`src/rtl/imem_boot_loader_if.sv`:
```
// Boot loader bus bundle: the incoming byte stream with its handshake, plus the
// instruction-memory write port it produces.
`timescale 1ns/1ps
interface imem_boot_loader_if #(
  parameter int AW = 8
);
  logic [7:0]    in_data;
  logic          in_valid;
  logic          in_ready;
  logic          imem_we;
  logic [AW-1:0] imem_waddr;
  logic [31:0]   imem_wdata;

  modport master (
    output in_data, in_valid,
    input  in_ready, imem_we, imem_waddr, imem_wdata
  );

  modport slave (
    input  in_data, in_valid,
    output in_ready, imem_we, imem_waddr, imem_wdata
  );
endinterface

```
`src/rtl/imem_boot_loader.sv`:
```
// Packs a length-prefixed little-endian byte stream into 32-bit instruction-memory
// writes and keeps the core in reset until the whole image has landed.
`timescale 1ns/1ps
module imem_boot_loader #(
  parameter int IMEM_WORDS = 256,
  parameter int AW         = 8
) (
  input  logic              clk,
  input  logic              rst,
  imem_boot_loader_if.slave bus,
  input  logic              reload,
  output logic              cpu_rst,
  output logic              done,
  output logic              error,
  output logic [15:0]       word_count
);

  typedef enum logic [2:0] {
    LEN_LO,
    LEN_HI,
    DATA,
    DONE,
    ERR
  } state_t;

  localparam logic [15:0] MAX_N = 16'(IMEM_WORDS);

  state_t        state;
  state_t        state_next;
  logic [1:0]    byte_cnt;
  logic [AW-1:0] word_idx;
  logic [31:0]   word_buf;
  logic          we_q;
  logic [AW-1:0] waddr_q;
  logic [31:0]   wdata_q;
  logic          accept;
  logic [15:0]   n_full;
  logic          last_word;

  assign bus.in_ready   = rst & ((state == LEN_LO) | (state == LEN_HI) | (state == DATA));
  assign bus.imem_we    = we_q;
  assign bus.imem_waddr = waddr_q;
  assign bus.imem_wdata = wdata_q;

  assign accept    = bus.in_valid & bus.in_ready;
  assign n_full    = {bus.in_data, word_count[7:0]};
  assign last_word = ({{(16-AW){1'b0}}, word_idx} == (word_count - 16'd1));

  always_comb begin
    state_next = state;
    case (state)
      LEN_LO: if (accept) state_next = LEN_HI;
      LEN_HI: begin
        if (accept) begin
          if (n_full == 16'd0)     state_next = DONE;
          else if (n_full > MAX_N) state_next = ERR;
          else                     state_next = DATA;
        end
      end
      DATA:     if (accept && (byte_cnt == 2'd3) && last_word) state_next = DONE;
      DONE, ERR: if (reload) state_next = LEN_LO;
      default:  state_next = LEN_LO;
    endcase
  end

  always_ff @(posedge clk) begin
    if (!rst) begin
      state      <= LEN_LO;
      byte_cnt   <= 2'd0;
      word_idx   <= '0;
      word_count <= 16'd0;
      we_q       <= 1'b0;
      waddr_q    <= '0;
      wdata_q    <= 32'd0;
      cpu_rst    <= 1'b0;
      done       <= 1'b0;
      error      <= 1'b0;
    end else begin
      state <= state_next;
      we_q  <= 1'b0;
      case (state)
        LEN_LO: if (accept) word_count[7:0] <= bus.in_data;
        LEN_HI: begin
          if (accept) begin
            word_count[15:8] <= bus.in_data;
            byte_cnt         <= 2'd0;
            word_idx         <= '0;
            if (state_next == ERR) error <= 1'b1;
          end
        end
        DATA: begin
          if (accept) begin
            byte_cnt <= byte_cnt + 2'd1;
            // The fourth byte bypasses word_buf so the write issues in the next cycle.
            if (byte_cnt == 2'd3) begin
              we_q     <= 1'b1;
              waddr_q  <= word_idx;
              wdata_q  <= {bus.in_data, word_buf[23:0]};
              word_idx <= word_idx + AW'(1);
            end
          end
        end
        DONE: begin
          if (reload) begin
            byte_cnt   <= 2'd0;
            word_idx   <= '0;
            word_count <= 16'd0;
            cpu_rst    <= 1'b0;
            done       <= 1'b0;
            error      <= 1'b0;
          end else begin
            cpu_rst <= 1'b1;
            done    <= 1'b1;
          end
        end
        ERR: begin
          if (reload) begin
            byte_cnt   <= 2'd0;
            word_idx   <= '0;
            word_count <= 16'd0;
            cpu_rst    <= 1'b0;
            done       <= 1'b0;
            error      <= 1'b0;
          end
        end
        default: ;
      endcase
    end
  end

  // Lane buffer needs no reset: byte_cnt restarting at 0 makes stale lanes unreachable.
  always_ff @(posedge clk) begin
    if (state == DATA && accept) word_buf[{byte_cnt, 3'b000} +: 8] <= bus.in_data;
  end

endmodule

```
`src/flat_wrapper.sv`:
```
// flat-port wrapper written by rule: the top's interface ports become plain ports
module imem_boot_loader_flat 
#(
  parameter int IMEM_WORDS = 256,
  parameter int AW         = 8
)
  (clk, rst, reload, cpu_rst, done, error, word_count, bus_in_data, bus_in_valid, bus_in_ready, bus_imem_we, bus_imem_waddr, bus_imem_wdata);
  imem_boot_loader_if #(.AW(AW)) bus_i ();
  input  logic clk;
  input  logic rst;
  input  logic reload;
  output logic cpu_rst;
  output logic done;
  output logic error;
  output logic [15:0] word_count;
  input wire logic [$bits(bus_i.in_data)-1:0] bus_in_data;
  input wire logic [$bits(bus_i.in_valid)-1:0] bus_in_valid;
  output wire logic [$bits(bus_i.in_ready)-1:0] bus_in_ready;
  output wire logic [$bits(bus_i.imem_we)-1:0] bus_imem_we;
  output wire logic [$bits(bus_i.imem_waddr)-1:0] bus_imem_waddr;
  output wire logic [$bits(bus_i.imem_wdata)-1:0] bus_imem_wdata;
  assign bus_i.in_data = bus_in_data;
  assign bus_i.in_valid = bus_in_valid;
  assign bus_in_ready = bus_i.in_ready;
  assign bus_imem_we = bus_i.imem_we;
  assign bus_imem_waddr = bus_i.imem_waddr;
  assign bus_imem_wdata = bus_i.imem_wdata;
  imem_boot_loader #(.IMEM_WORDS(IMEM_WORDS), .AW(AW)) u_core (.clk(clk), .rst(rst), .bus(bus_i), .reload(reload), .cpu_rst(cpu_rst), .done(done), .error(error), .word_count(word_count));
endmodule
```
`config.mk`:
```
export PLATFORM = ihp-sg13g2
export DESIGN_NAME = imem_boot_loader_flat
export DESIGN_NICKNAME = d
export VERILOG_FILES = /design/src/rtl/imem_boot_loader_if.sv /design/src/rtl/imem_boot_loader.sv /design/src/flat_wrapper.sv
export SDC_FILE = /design/constraint.sdc
export NUM_CORES = 1
export LEC_CHECK = 0
export BUFFER_PORTS_ARGS = -buffer_cell sg13g2_buf_4
export CORE_UTILIZATION = 57
export DETAILED_ROUTE_END_ITERATION = 10
export HOLD_SLACK_MARGIN = 0.08
export PLACE_DENSITY = 0.78
export SLEW_MARGIN = 10
export SYNTH_ARGS = -nofsm -noshare
export SYNTH_HDL_FRONTEND = slang
export SYNTH_SLANG_ARGS = --single-unit
export TNS_END_PERCENT = 10
```
`constraint.sdc`:
```
create_clock -name clk -period 1.55 [get_ports clk]
set_clock_uncertainty 0.05 [all_clocks]
set_input_delay 0.155 -clock clk [delete_from_list [all_inputs] [get_ports clk]]
set_output_delay 0.155 -clock clk [all_outputs]
set_load 0.1 [all_outputs]
```
==> impl_metrics.ini, run 1 <==
[outcome]
status = finished with violations
violations = fanout limit

[job]
cap_violations = 0

[layout]
fin_util_pct = 75.36
num_antenna_cells = 0
num-fill-cells = 603
final_cell_mix = 103 x nand2_1, 96 x dfrbpq_1, 96 x tiehi
syn2layout_area_growth_pct = 28.81
drive_gt1_share_pct = 14.56
register_area_um2 = 4703
multiInputGateArea_um2 = 3157
layout_commonest_cell = nand2_1
final_nets = 687

[detailed_routing]
ant_nets = 0
drtIter0Drc = 213
vias = 3672
routed_via_density = 5.456
drcViolationCount = 0
avgRoutedWirePerCell_um = 22.78
first_pass_iters = 4
route.final.wire_length_um = 15330

[floorplan]
core-area_um2 = 13950
start_util_pct = 58.51
n_tap_cell = 0
die_y_um = 154.7
boundaryPins = 73
die_w_um = 154.7
rows = 31
dieArea_um2 = 23920

[synthesis]
synth_seq_cells = 96
ys.flop_type = dfrbpq_1
post_synth_inst_count = 468
synth_cell_type_count = 33
yosys.area.top_type = dfrbpq_1
netlist.area_leader.share_pct = 57.63
syn_area_um2 = 8161
yosys-top-cells-area = dfrbpq_1 58%, nand2_1 9.2%, a21oi_1 7.0%, mux2_1 6.0%, nor2_1 3.9%
synth_warnings = 1
avgSynthCellArea_um2 = 17.44
synth_seq_area_share_pct = 57.63

[critical_path]
crit_cells = 9
cp_top_family = buffers and inverters
slowest_delay_ns = 0.36
cp_cell_sequence = dlygate4sd3_1 > buf_4 > buf_1 > inv_1 > nor4_1 > nand3_1 > nor4_1 > nand4_1 > o21ai_1
crit_top_cell = nor4_1
required_ns = 1.68
critPathLaunchType = input pin
regToRegSetupSlack_ns = 0.14
crit_path_top_delay_cell = dlygate4sd3_1
path_class = in2reg
critPathMaxFanout = 6
crit-reg2reg-launch = u_core.word_count[0]
end_kind = register
startpoint = rst
reg2regPathDepth = 6
cp_num_buf_inv = 4
endpoint = u_core.state[0]
arrival_ns = 1.61
reg2reg_to = u_core.state[0]

[timing]
setup_tns_ns = 0
rsz0062_at_grt = false
relSlewSlack_pct = 89.75
final.min_clock_period_ns = 1.474
clock.fmax_mhz = 678.3
finalHoldViolCount = 0
drv_fanout = 1
worst-slew-pin-transition_ns = 0.2570
finalCritPeriodShare_pct = 95.11
final-max-slew-violation-count = 0
setup_viol = 0

[clock_tree]
cts_sinks = 96
cts_setup_buffers = 0
cts-hold-fix-buffers = 11
numCtsBuffers = 17
cts_tree = done
root_buffer = buf_4
clk_pin_slew_ns = 0.03
clk_latency_ns = 0.33
post_cts_resized = 0
htree_num_levels = 4
cts_buffer_depth = 2

[global_routing]
grt-ovfl-total = 0
busiest_layer = Metal2
grt_max_degree = 17
grt_pass1_wl_um = 24800
use_metal2_pct = 23.06
grt.metal3_usage_pct = 14.18
antenna_found_initial = 0
grtUsagemetal4_pct = 0.1343
grt_pass1_vias = 3894
grt_usage_pct = 9.083

[placed_design]
numPortBuffers = 72
gp_congestion = 0.5150
dp_hpwl_um = 11780

[worst_hold_path]
hp-class = reg2reg

[power]
vdd.ir_drop.worst_v = 0.005669
power.density_nw_per_um2 = 483.3
p_leak_nw = 281.1
[synthesized netlist by cell type, types with 5 or more instances]
| cell type | count |
|---|---|
| nand2b_1 | 5 |
| inv_1 | 9 |
| a21oi_1 | 63 |
| nor2b_1 | 12 |
| and2_1 | 6 |
| mux2_1 | 27 |
| dfrbpq_1 | 96 |
| nor4_1 | 6 |
| nor3_1 | 9 |
| buf_1 | 24 |
| o21ai_1 | 15 |
| a22oi_1 | 10 |
| nor2_1 | 44 |
| nand2_1 | 103 |
[cell families (layout without fill, tap and decap cells)]
| family | Yosys count | count (layout) | synth area share, % |
|---|---|---|---|
| flip-flops | 96 | 96 | 57.63 |
| AO/OA/AOI/OAI | 92 | 92 | 10.67 |
| AND/OR/NAND/NOR | 206 | 206 | 20.59 |
| buffers and inverters | 38 | 148 | 3.602 |
| XOR/XNOR | 8 | 8 | 1.423 |
| other | 1 | 96 | 0.08893 |
| multiplexers | 27 | 27 | 6.003 |
[cell type report]
cell class | count | area share (%)
Inverter | 9 | 0.4660
Timing Repair Buffer | 122 | 14.41
Clock buffer | 17 | 3.728
Tie cell | 96 | 6.628
Multi-Input combinational cell | 333 | 30.03
Sequential cell | 96 | 44.74
[registers in the layout, indices dropped and copies added, names as in the netlist, 2 cells and up]
| register | count |
|---|---|
| u_core.bus.imem_wdata | 32 |
| u_core.word_buf | 24 |
| u_core.word_count | 16 |
| u_core.bus.imem_waddr | 8 |
| u_core.word_idx | 8 |
| u_core.state | 3 |
| u_core.byte_cnt | 2 |
[worst register-to-register path, delay by kind of cell (launching register included)]
family             cells  stage delay (ns)
muxes                  1             0.13
and+or+nand+nor        3             0.57
AOI/OAI and AO/OA      2             0.27
DFF                    1             0.24
[layer usage]
metal   up-vias  wire (µm)
Metal1     1960          -
Metal2     1634       8193
Metal3       76       6630
Metal4        2        486
Metal5        -         19
[per-stage QoR]
stage          setup slack (ns)  instance area, µm²  hold WS, ns  instances  total power, W
2_1_floorplan            0.1056                8851       0.2154        563        0.003644
3_3_place_gp             0.1515                9941       0.2348        645        0.003733
3_5_place_dp             0.1584                9941       0.2400        645        0.003739
4_1_cts                  0.1193               10510       0.2502        673        0.005101
5_1_grt                 0.02681               10510       0.2632        673        0.005234
6_report                0.07575               10510       0.2461        673        0.005081
[worst min-delay path by stage]
stage / start / endpoint / slack (ns) / depth (start not counted)
after floorplan: bus_in_data[0] / u_core.bus.imem_wdata[24] / 0.22 / 2
after global placement: u_core.bus.imem_wdata[26] / u_core.bus.imem_wdata[26] / 0.23 / 2
after detailed placement: u_core.bus.imem_waddr[2] / u_core.bus.imem_waddr[2] / 0.24 / 2
after CTS: u_core.bus.imem_waddr[2] / u_core.bus.imem_waddr[2] / 0.25 / 2
after global routing: u_core.word_buf[16] / u_core.bus.imem_wdata[16] / 0.26 / 2
final: u_core.bus.imem_wdata[12] / u_core.bus.imem_wdata[12] / 0.25 / 2
[power by group]
part / internal, W / switching (W)
Combinational: 0.000111 / 0.000206
Clock: 0.000778 / 0.000575
Sequential: 0.00339 / 0.0000207
Note: power is estimated with default switching activity, not from simulation.
==> inputs of run 2 (changes only) <==
Settings changed: CORE_UTILIZATION 57 to 50, PLACE_DENSITY 0.78 to 0.69.
==> impl_metrics.ini, run 2 (synthesis gave the netlist of run 1 again) <==
[detailed_routing]
route.final.wire_length_um = 15480
wl_metal2_um = 8347
routed-wl-metal3_um = 6910
ant_nets = 0
drtIter0Drc = 159
route.metal4.wl_um = 224
avgRoutedWirePerCell_um = 22.80
vias = 3620
first_pass_iters = 4
drcViolationCount = 0
routed_via_density = 5.331

[worst_hold_path]
hp-class = reg2reg
worstHoldStart = u_core.bus.imem_wdata[15]

[critical_path]
regToRegSetupSlack_ns = 0.16
startpoint = rst
endpoint = u_core.state[0]
crit-reg2reg-launch = u_core.state[0]
arrival_ns = 1.57
reg2reg_to = u_core.error
required_ns = 1.70
slowest_delay_ns = 0.35
cp_cell_sequence = dlygate4sd3_1 > buf_4 > nand2_2 > or3_1 > or2_1 > nor4_1 > nand4_1 > o21ai_1
path_class = in2reg
end_kind = register
crit_path_top_delay_cell = dlygate4sd3_1
critPathMaxFanout = 7
critPathLaunchType = input pin
reg2regPathDepth = 7

[floorplan]
dieArea_um2 = 26490
start_util_pct = 51.44
die_y_um = 162.8
n_tap_cell = 0
rows = 33
boundaryPins = 73
die_w_um = 162.8
core-area_um2 = 15870

[power]
combPwrFrac_pct = 6.4
p_leak_nw = 386.0
switchingPower_w = 0.0008037
power.total_w = 0.005085
power.density_nw_per_um2 = 481.5
intPower_w = 0.004281
seq_power_share_pct = 67.0
swShare_pct = 15.80
clkPwrFrac_pct = 26.6
vdd.ir_drop.worst_v = 0.01453

[layout]
largest_register_ffs = 32
fin_util_pct = 66.56
final_nets = 693
num_antenna_cells = 0
drive_gt1_share_pct = 14.14
syn2layout_area_growth_pct = 29.41
finalInstanceArea_um2 = 10560
num-fill-cells = 814
stdcell_count = 679
layout_commonest_cell = nand2_1
final_cell_mix = 103 x nand2_1, 96 x dfrbpq_1, 96 x tiehi

[timing]
finalHoldViolCount = 0
rsz0062_at_grt = false
worst-slew-pin-transition_ns = 0.4866
finalCritPeriodShare_pct = 91.64
final-max-slew-violation-count = 0
setup_tns_ns = 0
relSlewSlack_pct = 80.59
drv_fanout = 1
clock.fmax_mhz = 704.0
setup_viol = 0
final.min_clock_period_ns = 1.420

[global_routing]
grt-ovfl-total = 0
antenna_found_initial = 0
grt_usage_pct = 8.310
grt_pass1_vias = 3802
grt_max_degree = 17
grt_pass1_wl_um = 24900

[placed_design]
dpl-instance-area_um2 = 9974
numPortBuffers = 72
gp_congestion = 0.4916
dp_cells = 650
dp_hpwl_um = 11900

[outcome]
violations = fanout limit
status = finished with violations

[clock_tree]
clk_latency_ns = 0.33
root_buffer = buf_4
numCtsBuffers = 17
cts_buffer_depth = 2
cts_sinks = 96
cts_tree = done
htree_num_levels = 4
clk_pin_slew_ns = 0.03

[job]
cap_violations = 0
run 2: cell count changes in the layout (fill, tap and decap cells not counted):
cell,delta
dlygate4sd3_1,+1
buf_2,-2
buf_1,+7
run 2: worst min-delay path by stage:
stage,end,slack (ns),cells after the start
global placement,u_core.bus.imem_wdata[31],0.24,2
global route,u_core.bus.imem_wdata[13],0.26,2
CTS,u_core.bus.imem_waddr[4],0.25,2
floorplan,u_core.bus.imem_wdata[24],0.22,2
detailed placement,u_core.bus.imem_waddr[4],0.24,2
finish,u_core.bus.imem_wdata[15],0.25,2
run 2: what timing repair did:
action	in CTS	in global routing
setup buffers	0	0
hold endpoints to repair	51	0
resized for setup	0	0
hold buffers	12	0
endpoints found under the setup margin	0	0
run 2: per-layer routing:
metal / track usage [%] / vias up / part of all wire [%]
Metal5: 0 / - / 0
Metal4: 0 / 0 / 1.4
Metal3: 13.36 / 50 / 45
Metal2: 20.68 / 1591 / 54
Metal1: - / 1979 / -
run 2: power by group through the flow:
stage               logic [W]  clock network (W)  registers (W)
floorplan            0.000152                  0        0.00349
global placement     0.000297                  0        0.00344
detailed placement   0.000302                  0        0.00344
CTS                  0.000321            0.00139        0.00341
global route         0.000356            0.00148        0.00341
finish               0.000325            0.00135        0.00341
run 2: cell type report:
| type | instances | area, µm² | share of cell area (%) |
|---|---|---|---|
| clock buffer | 17 | 391.9 | 3.711 |
| timing repair buffer | 128 | 1564 | 14.81 |
| multi-input combinational | 333 | 3157 | 29.89 |
| inverter | 9 | 48.99 | 0.4638 |
| tie | 96 | 696.7 | 6.597 |
| sequential | 96 | 4703 | 44.53 |
run 2: worst max-delay path: cells and delay by family:
family | cells | cell delay [ns]
AND/OR/NAND/NOR | 5 | 0.88
buffers and inverters | 2 | 0.45
AO/OA/AOI/OAI | 1 | 0.09
run 2: stage by stage:
stage	hold slack, ns	worst slack (ns)
2_1_floorplan	0.2154	0.1056
3_3_place_gp	0.2357	0.2085
3_5_place_dp	0.2396	0.1745
4_1_cts	0.2504	0.1438
5_1_grt	0.2605	0.02288
6_report	0.2457	0.1295
